File: src/rtl/uart_pkg.sv
// Shared UART definitions: receiver state encoding and default framing constants
// used by uart_tx, uart_rx and baud_generator.
package uart_pkg;

  localparam int unsigned OVERSAMPLE_DEF = 16;
  localparam int unsigned FRAME_BITS_DEF = 8;

  typedef enum logic [2:0] {
    StIdle,
    StStart,
    StData,
    StParity,
    StStop
  } rx_state_t;

endpackage

File: src/rtl/uart_rx_if.sv
// Receiver-side bundle: oversample tick and serial line in, recovered byte and
// status strobes out. master = receiver, slave = the logic feeding/consuming it.
interface uart_rx_if #(
  parameter int unsigned FRAME_BITS = uart_pkg::FRAME_BITS_DEF
) ();

  logic                  baud_tick;
  logic                  rx_in;
  logic [FRAME_BITS-1:0] rx_data;
  logic                  rx_valid;
  logic                  rx_busy;
  logic                  frame_error;
  logic                  parity_error;

  modport master (
    input  baud_tick,
    input  rx_in,
    output rx_data,
    output rx_valid,
    output rx_busy,
    output frame_error,
    output parity_error
  );

  modport slave (
    output baud_tick,
    output rx_in,
    input  rx_data,
    input  rx_valid,
    input  rx_busy,
    input  frame_error,
    input  parity_error
  );

endinterface

File: src/rtl/sync_2ff.sv
// Two-flop synchronizer for an asynchronous single-bit input, with a
// configurable reset value so idle-high lines do not glitch out of reset.
module sync_2ff #(
  parameter logic ResetVal = 1'b0
) (
  input  logic clk,
  input  logic reset,
  input  logic d,
  output logic q
);

  logic meta_q;

  always_ff @(posedge clk) begin
    if (reset) begin
      meta_q <= ResetVal;
      q      <= ResetVal;
    end else begin
      meta_q <= d;
      q      <= meta_q;
    end
  end

endmodule

File: src/rtl/uart_rx.sv
// Oversampling UART receiver: start/data/stop framing, LSB first, one-clk strobes.
// Optional parity bit between data and stop when UART_RX_PARITY_EN is defined.
module uart_rx
  import uart_pkg::*;
#(
  parameter int unsigned FRAME_BITS = FRAME_BITS_DEF,
  parameter int unsigned OVERSAMPLE = OVERSAMPLE_DEF,
  parameter int unsigned PARITY_ODD = 0
) (
  input logic       clk,
  input logic       reset,
  uart_rx_if.master bus
);

  localparam int unsigned CntW = $clog2(OVERSAMPLE);
  localparam int unsigned BitW = $clog2(FRAME_BITS + 1);

  localparam logic [CntW-1:0] CntHalf = CntW'(OVERSAMPLE / 2 - 1);
  localparam logic [CntW-1:0] CntLast = CntW'(OVERSAMPLE - 1);
  localparam logic [BitW-1:0] BitLast = BitW'(FRAME_BITS - 1);

  rx_state_t             state_q, state_d;
  logic [CntW-1:0]       sample_cnt_q, sample_cnt_d;
  logic [BitW-1:0]       bit_cnt_q, bit_cnt_d;
  logic [FRAME_BITS-1:0] shift_q, shift_d;
  logic [FRAME_BITS-1:0] data_q, data_d;
  logic                  valid_q, valid_d;
  logic                  ferr_q, ferr_d;
  logic                  busy_q;
  logic                  rx_s;

`ifdef UART_RX_PARITY_EN
  logic perr_q, perr_d;
  logic par_bad_q, par_bad_d;
`else
  logic unused_parity_odd;
  assign unused_parity_odd = PARITY_ODD[0];
`endif

  sync_2ff #(
    .ResetVal(1'b1)
  ) u_sync (
    .clk  (clk),
    .reset(reset),
    .d    (bus.rx_in),
    .q    (rx_s)
  );

  always_comb begin
    state_d      = state_q;
    sample_cnt_d = sample_cnt_q;
    bit_cnt_d    = bit_cnt_q;
    shift_d      = shift_q;
    data_d       = data_q;
    valid_d      = 1'b0;
    ferr_d       = 1'b0;
`ifdef UART_RX_PARITY_EN
    perr_d       = 1'b0;
    par_bad_d    = par_bad_q;
`endif
    if (bus.baud_tick) begin
      unique case (state_q)
        StIdle: begin
          if (!rx_s) begin
            state_d      = StStart;
            sample_cnt_d = '0;
          end
        end
        StStart: begin
          // Re-check the line mid start bit; a high level here was a glitch.
          if (sample_cnt_q == CntHalf) begin
            if (rx_s) begin
              state_d = StIdle;
            end else begin
              state_d      = StData;
              sample_cnt_d = '0;
              bit_cnt_d    = '0;
            end
          end else begin
            sample_cnt_d = sample_cnt_q + 1'b1;
          end
        end
        StData: begin
          if (sample_cnt_q == CntLast) begin
            shift_d      = {rx_s, shift_q[FRAME_BITS-1:1]};
            sample_cnt_d = '0;
            bit_cnt_d    = bit_cnt_q + 1'b1;
            if (bit_cnt_q == BitLast) begin
`ifdef UART_RX_PARITY_EN
              state_d = StParity;
`else
              state_d = StStop;
`endif
            end
          end else begin
            sample_cnt_d = sample_cnt_q + 1'b1;
          end
        end
        StParity: begin
`ifdef UART_RX_PARITY_EN
          if (sample_cnt_q == CntLast) begin
            par_bad_d    = rx_s != ((^shift_q) ^ PARITY_ODD[0]);
            sample_cnt_d = '0;
            state_d      = StStop;
          end else begin
            sample_cnt_d = sample_cnt_q + 1'b1;
          end
`else
          state_d = StIdle;
`endif
        end
        StStop: begin
          // Leave at mid-stop so the next start edge is never missed.
          if (sample_cnt_q == CntLast) begin
            state_d = StIdle;
            if (!rx_s) begin
              ferr_d = 1'b1;
            end else begin
`ifdef UART_RX_PARITY_EN
              if (par_bad_q) begin
                perr_d = 1'b1;
              end else begin
                data_d  = shift_q;
                valid_d = 1'b1;
              end
`else
              data_d  = shift_q;
              valid_d = 1'b1;
`endif
            end
          end else begin
            sample_cnt_d = sample_cnt_q + 1'b1;
          end
        end
        default: state_d = StIdle;
      endcase
    end
  end

  always_ff @(posedge clk) begin
    if (reset) begin
      state_q      <= StIdle;
      sample_cnt_q <= '0;
      bit_cnt_q    <= '0;
      shift_q      <= '0;
      data_q       <= '0;
      valid_q      <= 1'b0;
      ferr_q       <= 1'b0;
      busy_q       <= 1'b0;
    end else begin
      state_q      <= state_d;
      sample_cnt_q <= sample_cnt_d;
      bit_cnt_q    <= bit_cnt_d;
      shift_q      <= shift_d;
      data_q       <= data_d;
      valid_q      <= valid_d;
      ferr_q       <= ferr_d;
      busy_q       <= (state_d != StIdle);
    end
  end

`ifdef UART_RX_PARITY_EN
  always_ff @(posedge clk) begin
    if (reset) begin
      perr_q    <= 1'b0;
      par_bad_q <= 1'b0;
    end else begin
      perr_q    <= perr_d;
      par_bad_q <= par_bad_d;
    end
  end

  assign bus.parity_error = perr_q;
`else
  assign bus.parity_error = 1'b0;
`endif

  assign bus.rx_data     = data_q;
  assign bus.rx_valid    = valid_q;
  assign bus.rx_busy     = busy_q;
  assign bus.frame_error = ferr_q;

endmodule

File: src/flat_wrapper.sv
// flat-port wrapper written by rule: the top's interface ports become plain ports
module uart_rx_flat import uart_pkg::*;
#(
  parameter int unsigned FRAME_BITS = FRAME_BITS_DEF,
  parameter int unsigned OVERSAMPLE = OVERSAMPLE_DEF,
  parameter int unsigned PARITY_ODD = 0
)
  (clk, reset, bus_baud_tick, bus_rx_in, bus_rx_data, bus_rx_valid, bus_rx_busy, bus_frame_error, bus_parity_error);
  uart_rx_if #(.FRAME_BITS(FRAME_BITS)) bus_i ();
  input logic clk;
  input logic reset;
  input wire logic [$bits(bus_i.baud_tick)-1:0] bus_baud_tick;
  input wire logic [$bits(bus_i.rx_in)-1:0] bus_rx_in;
  output wire logic [$bits(bus_i.rx_data)-1:0] bus_rx_data;
  output wire logic [$bits(bus_i.rx_valid)-1:0] bus_rx_valid;
  output wire logic [$bits(bus_i.rx_busy)-1:0] bus_rx_busy;
  output wire logic [$bits(bus_i.frame_error)-1:0] bus_frame_error;
  output wire logic [$bits(bus_i.parity_error)-1:0] bus_parity_error;
  assign bus_i.baud_tick = bus_baud_tick;
  assign bus_i.rx_in = bus_rx_in;
  assign bus_rx_data = bus_i.rx_data;
  assign bus_rx_valid = bus_i.rx_valid;
  assign bus_rx_busy = bus_i.rx_busy;
  assign bus_frame_error = bus_i.frame_error;
  assign bus_parity_error = bus_i.parity_error;
  uart_rx #(.FRAME_BITS(FRAME_BITS), .OVERSAMPLE(OVERSAMPLE), .PARITY_ODD(PARITY_ODD)) u_core (.clk(clk), .reset(reset), .bus(bus_i));
endmodule
File: config.mk
export PLATFORM = ihp-sg13g2
export DESIGN_NAME = uart_rx_flat
export DESIGN_NICKNAME = d
export VERILOG_FILES = /design/src/rtl/uart_pkg.sv /design/src/rtl/uart_rx_if.sv /design/src/rtl/sync_2ff.sv /design/src/rtl/uart_rx.sv /design/src/flat_wrapper.sv
export SDC_FILE = /design/constraint.sdc
export NUM_CORES = 1
export LEC_CHECK = 0
export ABC_AREA = 1
export BUFFER_PORTS_ARGS = -buffer_cell sg13g2_buf_2
export CAP_MARGIN = 10
export CORE_MARGIN = 20
export CORE_UTILIZATION = 45
export CTS_BUF_LIST = sg13g2_buf_8 sg13g2_buf_16
export DETAILED_ROUTE_END_ITERATION = 8
export PLACE_DENSITY = 0.65
export SYNTH_ARGS = -nofsm -noshare
export SYNTH_HDL_FRONTEND = slang
export SYNTH_SLANG_ARGS = --single-unit
File: constraint.sdc
create_clock -name clk -period 2.8 [get_ports clk]
set_clock_uncertainty 0.1 [all_clocks]
set_input_delay 0.14 -clock clk [delete_from_list [all_inputs] [get_ports clk]]
set_output_delay 0.14 -clock clk [all_outputs]
set_load 0.02 [all_outputs]
==> metrics.yaml, run 1 <==
powerDensity_nw_per_um2: 295
yosys.area.top_type: "dfrbpq_1"
first_pass_iters: 4
antenna_found_initial: 0
cts_hold_buf: 0
clock_latency_ps: 170
grt_use_metal4_pct: 0
cp.arrival_ps: 1350
startpoint_type: "register"
grt-busiest-layer: "Metal2"
clockRootBuffer: "buf_8"
max-clock-path-buffers: 2
holdPathStages: 2
grt_start_max_net_pins: 9
worst_slew_pin_slew_ps: 226
pwr-share-comb_pct: 2.8
gp_congestion: 0.471
setup-violations-final: 0
yosysWarningCount: 1
peakVddDrop_uv: 3420
p_sw_uw: 141
grt-ovfl-total: 0
cts_setup_buffers: 0
seqCellArea_um2: 1570
cts_max_level: 3
ant_nets: 0
synth_top_cell_area_share_pct: 54.7
grt_use_metal2_pct: 10.7
vias_per_cell: 5.31
ioPinCount: 16
netlist_area_um2: 2870
p_leak_uw: 0.177
hold_slack_ps: 37.8
grt_pass1_wl_um: 7410
min_period_ps: 1410
maxSlewHeadroom_pct: 91.0
min_to: "u_core.u_sync.meta_q"
cts_tree: "done"
maxCapViolations: 0
p_seq_share_pct: 62.1
die_area_um2: 14400
wl_per_cell_um: 17.6
drtIter0Drc: 60
rsz0062_at_grt: "no"
fin_tns_setup_ps: 0
yosys-top-cells-area: "dfrbpq_1 55%, nand2_1 7.6%, a21oi_1 7.6%"
grt_use_total_pct: 4.69
r2r-start: "u_core.sample_cnt_q[0]"
finalCritPeriodShare_pct: 50.5
worstSetupPathType: "register to register"
initial_core_util_pct: 47.9
antenna_cells: 0
dp_hpwl_um: 3280
worst_ep_required_time_ps: 2740
hold_path.class: "primary input to register"
yosysUniqueCellTypes: 23
rrSetupSlack_ps: 1390
clkSlewWorstSetupHoldPaths_ps: 20
cts_resized: 0
cts_made_buffers: 9
drc: 0
crit_fanout: 8
drive_above_1_share_pct: 12.8
status: "finished clean"
grt_use_metal3_pct: 8.32
tapCellCount: 0
multiInputGateArea_um2: 1080
grt_pass1_vias: 1347
slew_violations: 0
port_buffers: 14
die_w_um: 120
r2r_end: "u_core.bus.rx_data[5]"
clockPowerShare_pct: 35.1
nets: 248
p_int_uw: 864
syn_inst: 187
hold_viol: 0
min_from: "bus_rx_in"
row_count: 20
syn_avg_cell_area_um2: 15.3
yosysSeqAreaShare_pct: 54.7
core_area_um2: 5990
vias: 1285
final_cell_mix: "32 x dfrbpq_1, 32 x tiehi, 30 x nand2_1, 24 x a21oi_1, 23 x inv_1"
reg2reg_depth: 7
finish.utilization_pct: 57.0
wl_um: 4260
drv_fanout: 0
area_growth_pct: 19.1
cts.sinks: 32
cp-end-kind: "register"
switching_share_pct: 14.0
ys_seq_elements: 32
fmax_mhz: 707
n_fill_cell: 335
die_y_um: 120
==> power groups by stage <==
stage | sequential (µW) | combinational [µW] | clock, µW
after floorplan | 629 | 20.5 | 0
after global placement | 629 | 27.5 | 0
after detailed placement | 629 | 27.3 | 0
after CTS | 624 | 27.5 | 361
after global routing | 624 | 32.7 | 378
final | 624 | 28.1 | 353
==> area by class of cell <==
| cell class | count | area share, % |
|---|---|---|
| clock buffer | 9 | 6.22 |
| inverter | 24 | 3.88 |
| multi-input combinational | 123 | 31.7 |
| sequential | 32 | 45.9 |
| tie | 33 | 7.02 |
| timing repair buffer | 21 | 5.21 |
==> cell usage after synthesis, drive strengths merged <==
master,number
o21ai,20
nand3,13
dfrbpq,32
inv,24
nor3,8
nor2,15
buf,6
a21oi,26
nand2b,4
nand2,32
xnor2,2
tiehi,1
nor2b,2
xor2,1
tielo,1
==> state kept, by name, indices dropped and copies added, names as in the netlist <==
signal / flops
u_core.u_sync.q: 1
u_core.u_sync.meta_q: 1
u_core.bit_cnt_q: 4
u_core.bus.rx_valid: 1
u_core.state_q: 3
u_core.bus.frame_error: 1
u_core.bus.rx_data: 8
u_core.sample_cnt_q: 4
u_core.bus.rx_busy: 1
u_core.shift_q: 8
==> per-stage QoR <==
stage / power (µW) / cells / setup WS, ps / area [µm²]
after floorplan: 649 / 218 / 1580 / 3090
after global placement: 656 / 233 / 1430 / 3200
final: 1010 / 242 / 1390 / 3410
after detailed placement: 656 / 233 / 1410 / 3200
after CTS: 1010 / 242 / 1400 / 3410
after global routing: 1040 / 242 / 1190 / 3410
==> worst max-delay path: stages, from the launching register on <==
cell      delay (ps)
dfrbpq_1         230
nand2_2           90
nor3_2           180
nand3_1          190
nor2_2           130
buf_1            200
o21ai_1           90
a21oi_1           70
==> kinds of logic (layout without fill, tap and decap cells) <==
logic type                Yosys count  count (layout)  share of synthesized area, %
DFF                                32              32                          54.7
AOI/OAI and AO/OA                  46              46                          14.9
xor gates and xnor gates            3               3                          1.52
other                               2              33                         0.506
and+or+nand+nor                    74              74                          21.3
buffers and inverters              30              54                          7.03
==> how the worst max path moves through the flow <==
stage | from | to | slack (ps) | cells past startpoint
2_1_floorplan | u_core.sample_cnt_q[0] | u_core.bus.rx_data[2] | 1580 | 7
3_3_place_gp | u_core.sample_cnt_q[1] | u_core.bus.rx_data[5] | 1430 | 7
3_5_place_dp | u_core.sample_cnt_q[0] | u_core.bus.rx_data[6] | 1410 | 7
4_1_cts | u_core.sample_cnt_q[0] | u_core.bus.rx_data[6] | 1400 | 7
5_1_grt | u_core.sample_cnt_q[0] | u_core.bus.rx_data[7] | 1190 | 7
6_report | u_core.sample_cnt_q[0] | u_core.bus.rx_data[5] | 1390 | 7
==> routing by layer <==
layer | wire length, µm | up-vias
Metal1 | - | 715
Metal2 | 2120 | 560
Metal3 | 2100 | 10
Metal4 | 42 | 0
Metal5 | 0 | -
No activity file was read; power rests on OpenSTA's default activity.
==> run 2: changes to the inputs <==
- clock period: 2.8 -> 1.4 ns (I/O delays scaled with it)
==> run 2 against run 1 <==
Against the previous run:
- cell count rose by 4.1%
- die area is the same
- via count down 3.4%
- cell area rose by 2.9%
- combinational power up 120%
- sequential cell count unchanged
- fmax up 13%
==> metrics.yaml, run 2 (synthesized netlist as in run 1, its figures left out) <==
wl_um: 4250  # -0.24%
clockPowerShare_pct: 35.3  # +0.2 points
grt_start_max_net_pins: 9  # unchanged
rsz0062_at_grt: "no"
first_pass_iters: 4  # unchanged
tapCellCount: 0  # unchanged
clkSlewWorstSetupHoldPaths_ps: 20  # about the same
fin_area_um2: 3510  # +2.9%
dp_cells: 239  # +2.6%
clock_latency_ps: 160  # about the same
p_int_uw: 1730  # +100%
cp-end-kind: "register"
cts_made_buffers: 9  # unchanged
drv_fanout: 0  # unchanged
fmax_mhz: 799  # +13%
place_area_um2: 3250  # +1.4%
grt_pass1_vias: 1239  # -8.0%
cts_tree: "done"
cts_max_level: 3  # unchanged
vias: 1241  # -3.4%
cp.arrival_ps: 1190  # -160 ps
crit_top_cell: "nor2_1"
core_area_um2: 5990  # unchanged
grt-ovfl-total: 0  # unchanged
clockRootBuffer: "buf_8"
die_y_um: 120  # unchanged
pwr-share-comb_pct: 3.0  # +0.2 points
ant_nets: 0  # unchanged
multiInputGateArea_um2: 1090  # +0.67%
worst_ep_required_time_ps: 1340  # -1400 ps
maxSlewHeadroom_pct: 92.1  # +1.1 points
hold_viol: 0  # unchanged
peakVddDrop_uv: 4850  # +42%
seqCellArea_um2: 1570  # unchanged
drive_above_1_share_pct: 13.5  # +0.68 points
finish.utilization_pct: 58.7  # +1.7 points
die_w_um: 120  # unchanged
critPathMaxStageDelay_ps: 230  # about the same
crit_fanout: 5  # -3
drtIter0Drc: 28  # -53%
die_area_um2: 14400  # unchanged
final_cell_mix: "32 x dfrbpq_1, 32 x tiehi, 29 x nand2_1, 24 x a21oi_1, 23 x inv_1"
max-clock-path-buffers: 2  # unchanged
vias_per_cell: 4.92  # -7.3%
crit_slowest_cell: "dfrbpq_1"
n_fill_cell: 329  # -1.8%
layout_setup_ws_ps: 148  # -1240 ps
port_buffers: 14  # unchanged
min_period_ps: 1250  # -162 ps
startpoint_type: "register"
fin_cells: 252  # +4.1%
hold_path.class: "primary input to register"
antenna_cells: 0  # unchanged
setup-violations-final: 0  # unchanged
grt_use_total_pct: 4.51  # -0.18 points
p_sw_uw: 290  # +110%
antenna_found_initial: 0  # unchanged
status: "finished clean"
maxCapViolations: 0  # unchanged
wl_per_cell_um: 16.8  # -4.2%
p_leak_uw: 0.169  # -4.3%
fin_tns_setup_ps: 0  # unchanged
dp_hpwl_um: 3280  # -0.10%
worst_slew_pin_slew_ps: 198  # -28.7 ps
finalCritPeriodShare_pct: 89.4  # +39 points
grt_pass1_wl_um: 6980  # -5.8%
initial_core_util_pct: 47.9  # unchanged
switching_share_pct: 14.3  # +0.30 points
row_count: 20  # unchanged
powerDensity_nw_per_um2: 576  # +95%
cts.sinks: 32  # unchanged
drc: 0  # unchanged
nets: 258  # +4.0%
crit_chain: "nand3_1 -> nor2_2 -> nor2_1 -> nor2_1 -> nand2_2 -> nor2_1 -> nor2_1 -> nor2_1"
area_growth_pct: 22.5
dpl_worst_slack_ps: 97.9  # -1310 ps
slew_violations: 0  # unchanged
p_seq_share_pct: 61.7  # -0.4 points
ioPinCount: 16  # unchanged
gp_congestion: 0.471  # about the same
worstSetupPathType: "register to register"
## run 2: per-layer routing
metal   GRT usage [%]  vias to the layer above  wire, µm  part of all wire (%)
Metal1              -                      734         -                     -
Metal2           10.7                      503      2150                    51
Metal3           7.74                        4      2040                    48
Metal4              0                        0        55                   1.3
Metal5              0                        -         0                     0
## run 2: final timing paths
| kind | from | to | slack, ps | cells after the start |
|---|---|---|---|---|
| worst min register to register | u_core.u_sync.meta_q | u_core.u_sync.q | 180 | 1 |
| worst min-delay path | bus_baud_tick | u_core.bus.frame_error | 50 | 3 |
| worst max register to register | u_core.sample_cnt_q[0] | u_core.bit_cnt_q[1] | 150 | 8 |
| worst max-delay path | u_core.sample_cnt_q[0] | u_core.bit_cnt_q[1] | 150 | 8 |
## run 2: power by group through the flow
stage                     clock [µW]  combinational (µW)  sequential (µW)
after floorplan                    0                41.1             1260
after global placement             0                56.3             1260
after detailed placement           0                56.1             1260
after CTS                        731                59.6             1250
after global routing             764                69.2             1250
final                            713                61.2             1250
## run 2: repair_timing
action	in CTS	in global routing
resized for setup	0	2
endpoints found under the setup margin	0	7
hold buffers	2	0
endpoints found under the hold margin	2	0
setup buffers	0	2
## run 2: cell type report
class / instances / area share [%]
sequential: 32 / 44.6
tie: 33 / 6.82
inverter: 24 / 3.77
multi-input combinational: 123 / 31.0
clock buffer: 9 / 6.04
timing repair buffer: 31 / 7.70
## run 2: critical path: cells and delay by family, from the launching register on
kind,cells,cell delay (ps)
DFF,1,230
and+or+nand+nor,8,800
## run 2: stage by stage
stage	hold WS [ps]	total power [µW]
after floorplan	66.8	1300
after global placement	114	1310
after detailed placement	115	1310
after CTS	52.0	2040
after global routing	60.1	2080
final	51.0	2020
==> run 3: changes to the inputs <==
- CORE_UTILIZATION: 45 -> 30
- PLACE_DENSITY: 0.65 -> 0.47
==> run 3 against run 2 <==
Against the previous run:
- clock power rose by 3.6%
- critical path depth fell by 1
- largest cell class unchanged
- sequential share of layout area barely moved
- critical endpoint is now u_core.bus.rx_data[5]
- setup slack got worse by 44 ps
- via count rose by 0.97%
- cell count fell by 1.2%
- critical path type unchanged
- sequential cell count did not move
- utilization fell by 21 points
- register-to-register slack got worse by 40 ps
- total power rose by 1.2%
==> metrics.yaml, run 3 (synthesized netlist as in run 1, its figures left out) <==
cts_tree: "done"
fin_area_um2: 3510  # about the same
wl_um: 4730  # +11%
crit_fanout: 8  # +3
switching_share_pct: 15.3  # +1.0 points
p_sw_uw: 314  # +8.5%
worst_slew_pin_slew_ps: 238  # +40.2 ps
cts_made_buffers: 9  # unchanged
gp_congestion: 0.487  # +3.4%
status: "finished clean"
hold_viol: 0  # unchanged
cp-end-kind: "register"
worstSetupPathType: "register to register"
slew_violations: 0  # unchanged
grt-ovfl-total: 0  # unchanged
startpoint_type: "register"
min_period_ps: 1300  # +43.9 ps
final_cell_mix: "32 x dfrbpq_1, 32 x tiehi, 29 x nand2_1, 24 x a21oi_1, 23 x inv_1"
hold_path.class: "primary input to register"
vias_per_cell: 5.03  # +2.2%
cp.buffers_inverters: 1  # +1
drv_fanout: 0  # unchanged
crit_chain: "nand2_2 -> nor3_2 -> nand3_1 -> nor2_2 -> buf_8 -> o21ai_1 -> a21oi_1"
reg2reg_depth: 7  # -1
drc: 0  # unchanged
clockPowerShare_pct: 36.1  # +0.8 points
cp.arrival_ps: 1240  # +50 ps
dp_hpwl_um: 3520  # +7.5%
finalCritPeriodShare_pct: 92.6  # +3.1 points
powerDensity_nw_per_um2: 583  # +1.3%
n_fill_cell: 625  # +90%
grt_pass1_vias: 1294  # +4.4%
grt_pass1_wl_um: 7750  # +11%
finish.utilization_pct: 38.1  # -21 points
row_count: 25  # +25%
hold_slack_ps: 39.1  # -11.9 ps
holdPathStages: 3  # unchanged
critPathMaxStageDelay_ps: 230  # about the same
ant_nets: 0  # unchanged
p_leak_uw: 0.363  # +110%
die_area_um2: 19000  # +32%
cp_num_cells: 7  # -1
first_pass_iters: 4  # unchanged
r2r_end: "u_core.bus.rx_data[5]"
clkSlewWorstSetupHoldPaths_ps: 30  # about the same
wl_per_cell_um: 19.0  # +13%
max-clock-path-buffers: 2  # unchanged
crit_family: "simple AND/OR/NAND/NOR gates"
rsz0062_at_grt: "no"
nets: 255  # -1.2%
cts_setup_buffers: 0  # unchanged
crit_slowest_cell: "dfrbpq_1"
cts_max_level: 3  # unchanged
r2r-start: "u_core.sample_cnt_q[0]"
grt_start_max_net_pins: 9  # unchanged
grt_use_total_pct: 3.79  # -0.72 points
place_area_um2: 3260  # +0.50%
crit_path_end: "u_core.bus.rx_data[5]"
fin_tns_setup_ps: 0  # unchanged
peakVddDrop_uv: 9790  # +100%
clock_latency_ps: 170  # about the same
port_buffers: 14  # unchanged
maxSlewHeadroom_pct: 90.5  # -1.6 points
cts.sinks: 32  # unchanged
antenna_cells: 0  # unchanged
die_y_um: 138  # +15%
die_w_um: 138  # +15%
core_area_um2: 9210  # +54%
antenna_found_initial: 0  # unchanged
area_growth_pct: 22.5  # about the same
worst_ep_required_time_ps: 1340  # about the same
p_int_uw: 1730  # about the same
initial_core_util_pct: 31.1  # -17 points
power.total_uw: 2050  # +1.2%
maxCapViolations: 0  # unchanged
clockRootBuffer: "buf_8"
drive_above_1_share_pct: 14.1  # +0.56 points
tapCellCount: 0  # unchanged
fmax_mhz: 771  # -3.4%
p_seq_share_pct: 61.0  # -0.7 points
vias: 1253  # +0.97%
drtIter0Drc: 46  # +64%
pwr-share-comb_pct: 2.9  # about the same
setup-violations-final: 0  # unchanged
crit_path_start: "u_core.sample_cnt_q[0]"
ioPinCount: 16  # unchanged
rrSetupSlack_ps: 100  # -40 ps
[run 3: cell types whose count changed in the layout (fill, tap and decap cells not counted), sizes merged]
cell / delta
buf: -3
[run 3: power groups by stage]
stage | sequential, µW | combinational [µW] | clock [µW]
2_1_floorplan | 1260 | 41.1 | 0
5_1_grt | 1250 | 70.0 | 793
3_3_place_gp | 1260 | 57.5 | 0
3_5_place_dp | 1260 | 56.6 | 0
4_1_cts | 1250 | 60.1 | 763
6_report | 1250 | 60.0 | 739
[run 3: area by class of cell]
type | instances | area (µm²) | area share, %
inverters | 24 | 132 | 3.77
tie cells | 33 | 240 | 6.82
repair buffers | 28 | 272 | 7.75
multi-input cells | 123 | 1090 | 31.0
clock buffers | 9 | 212 | 6.05
flip-flops and latches | 32 | 1570 | 44.7
[run 3: layer usage]
metal | vias up | global-route usage (%) | routed length (µm) | part of all wire (%)
Metal1 | 732 | - | - | -
Metal2 | 511 | 9.22 | 2530 | 54
Metal3 | 10 | 6.29 | 2160 | 46
Metal4 | 0 | 0 | 41 | 0.87
Metal5 | - | 0 | 0 | 0
[run 3: worst min-delay path: stages]
cell and delay, ps:
buf_2 70, nand3_1 80, nor3_1 50
[run 3: worst min path at each step]
stage                  startpoint                      to  slack [ps]
floorplan               bus_rx_in    u_core.u_sync.meta_q          70
global placement        bus_rx_in    u_core.u_sync.meta_q         130
detailed placement      bus_rx_in    u_core.u_sync.meta_q         130
CTS                 bus_baud_tick  u_core.bus.frame_error          20
global route        bus_baud_tick     u_core.bus.rx_valid          40
finish              bus_baud_tick  u_core.bus.frame_error          40
[run 3: what timing repair did]
item	4_1_cts	5_1_grt
resized for setup	0	1
hold buffers	2	0
setup endpoints to repair	0	2
endpoints found under the hold margin	2	0
[run 3: metrics by stage]
step                setup slack, ps  cells
floorplan                       185    218
global placement                112    238
CTS                            95.3    249
finish                          104    249
detailed placement              109    238
global route                   5.95    249
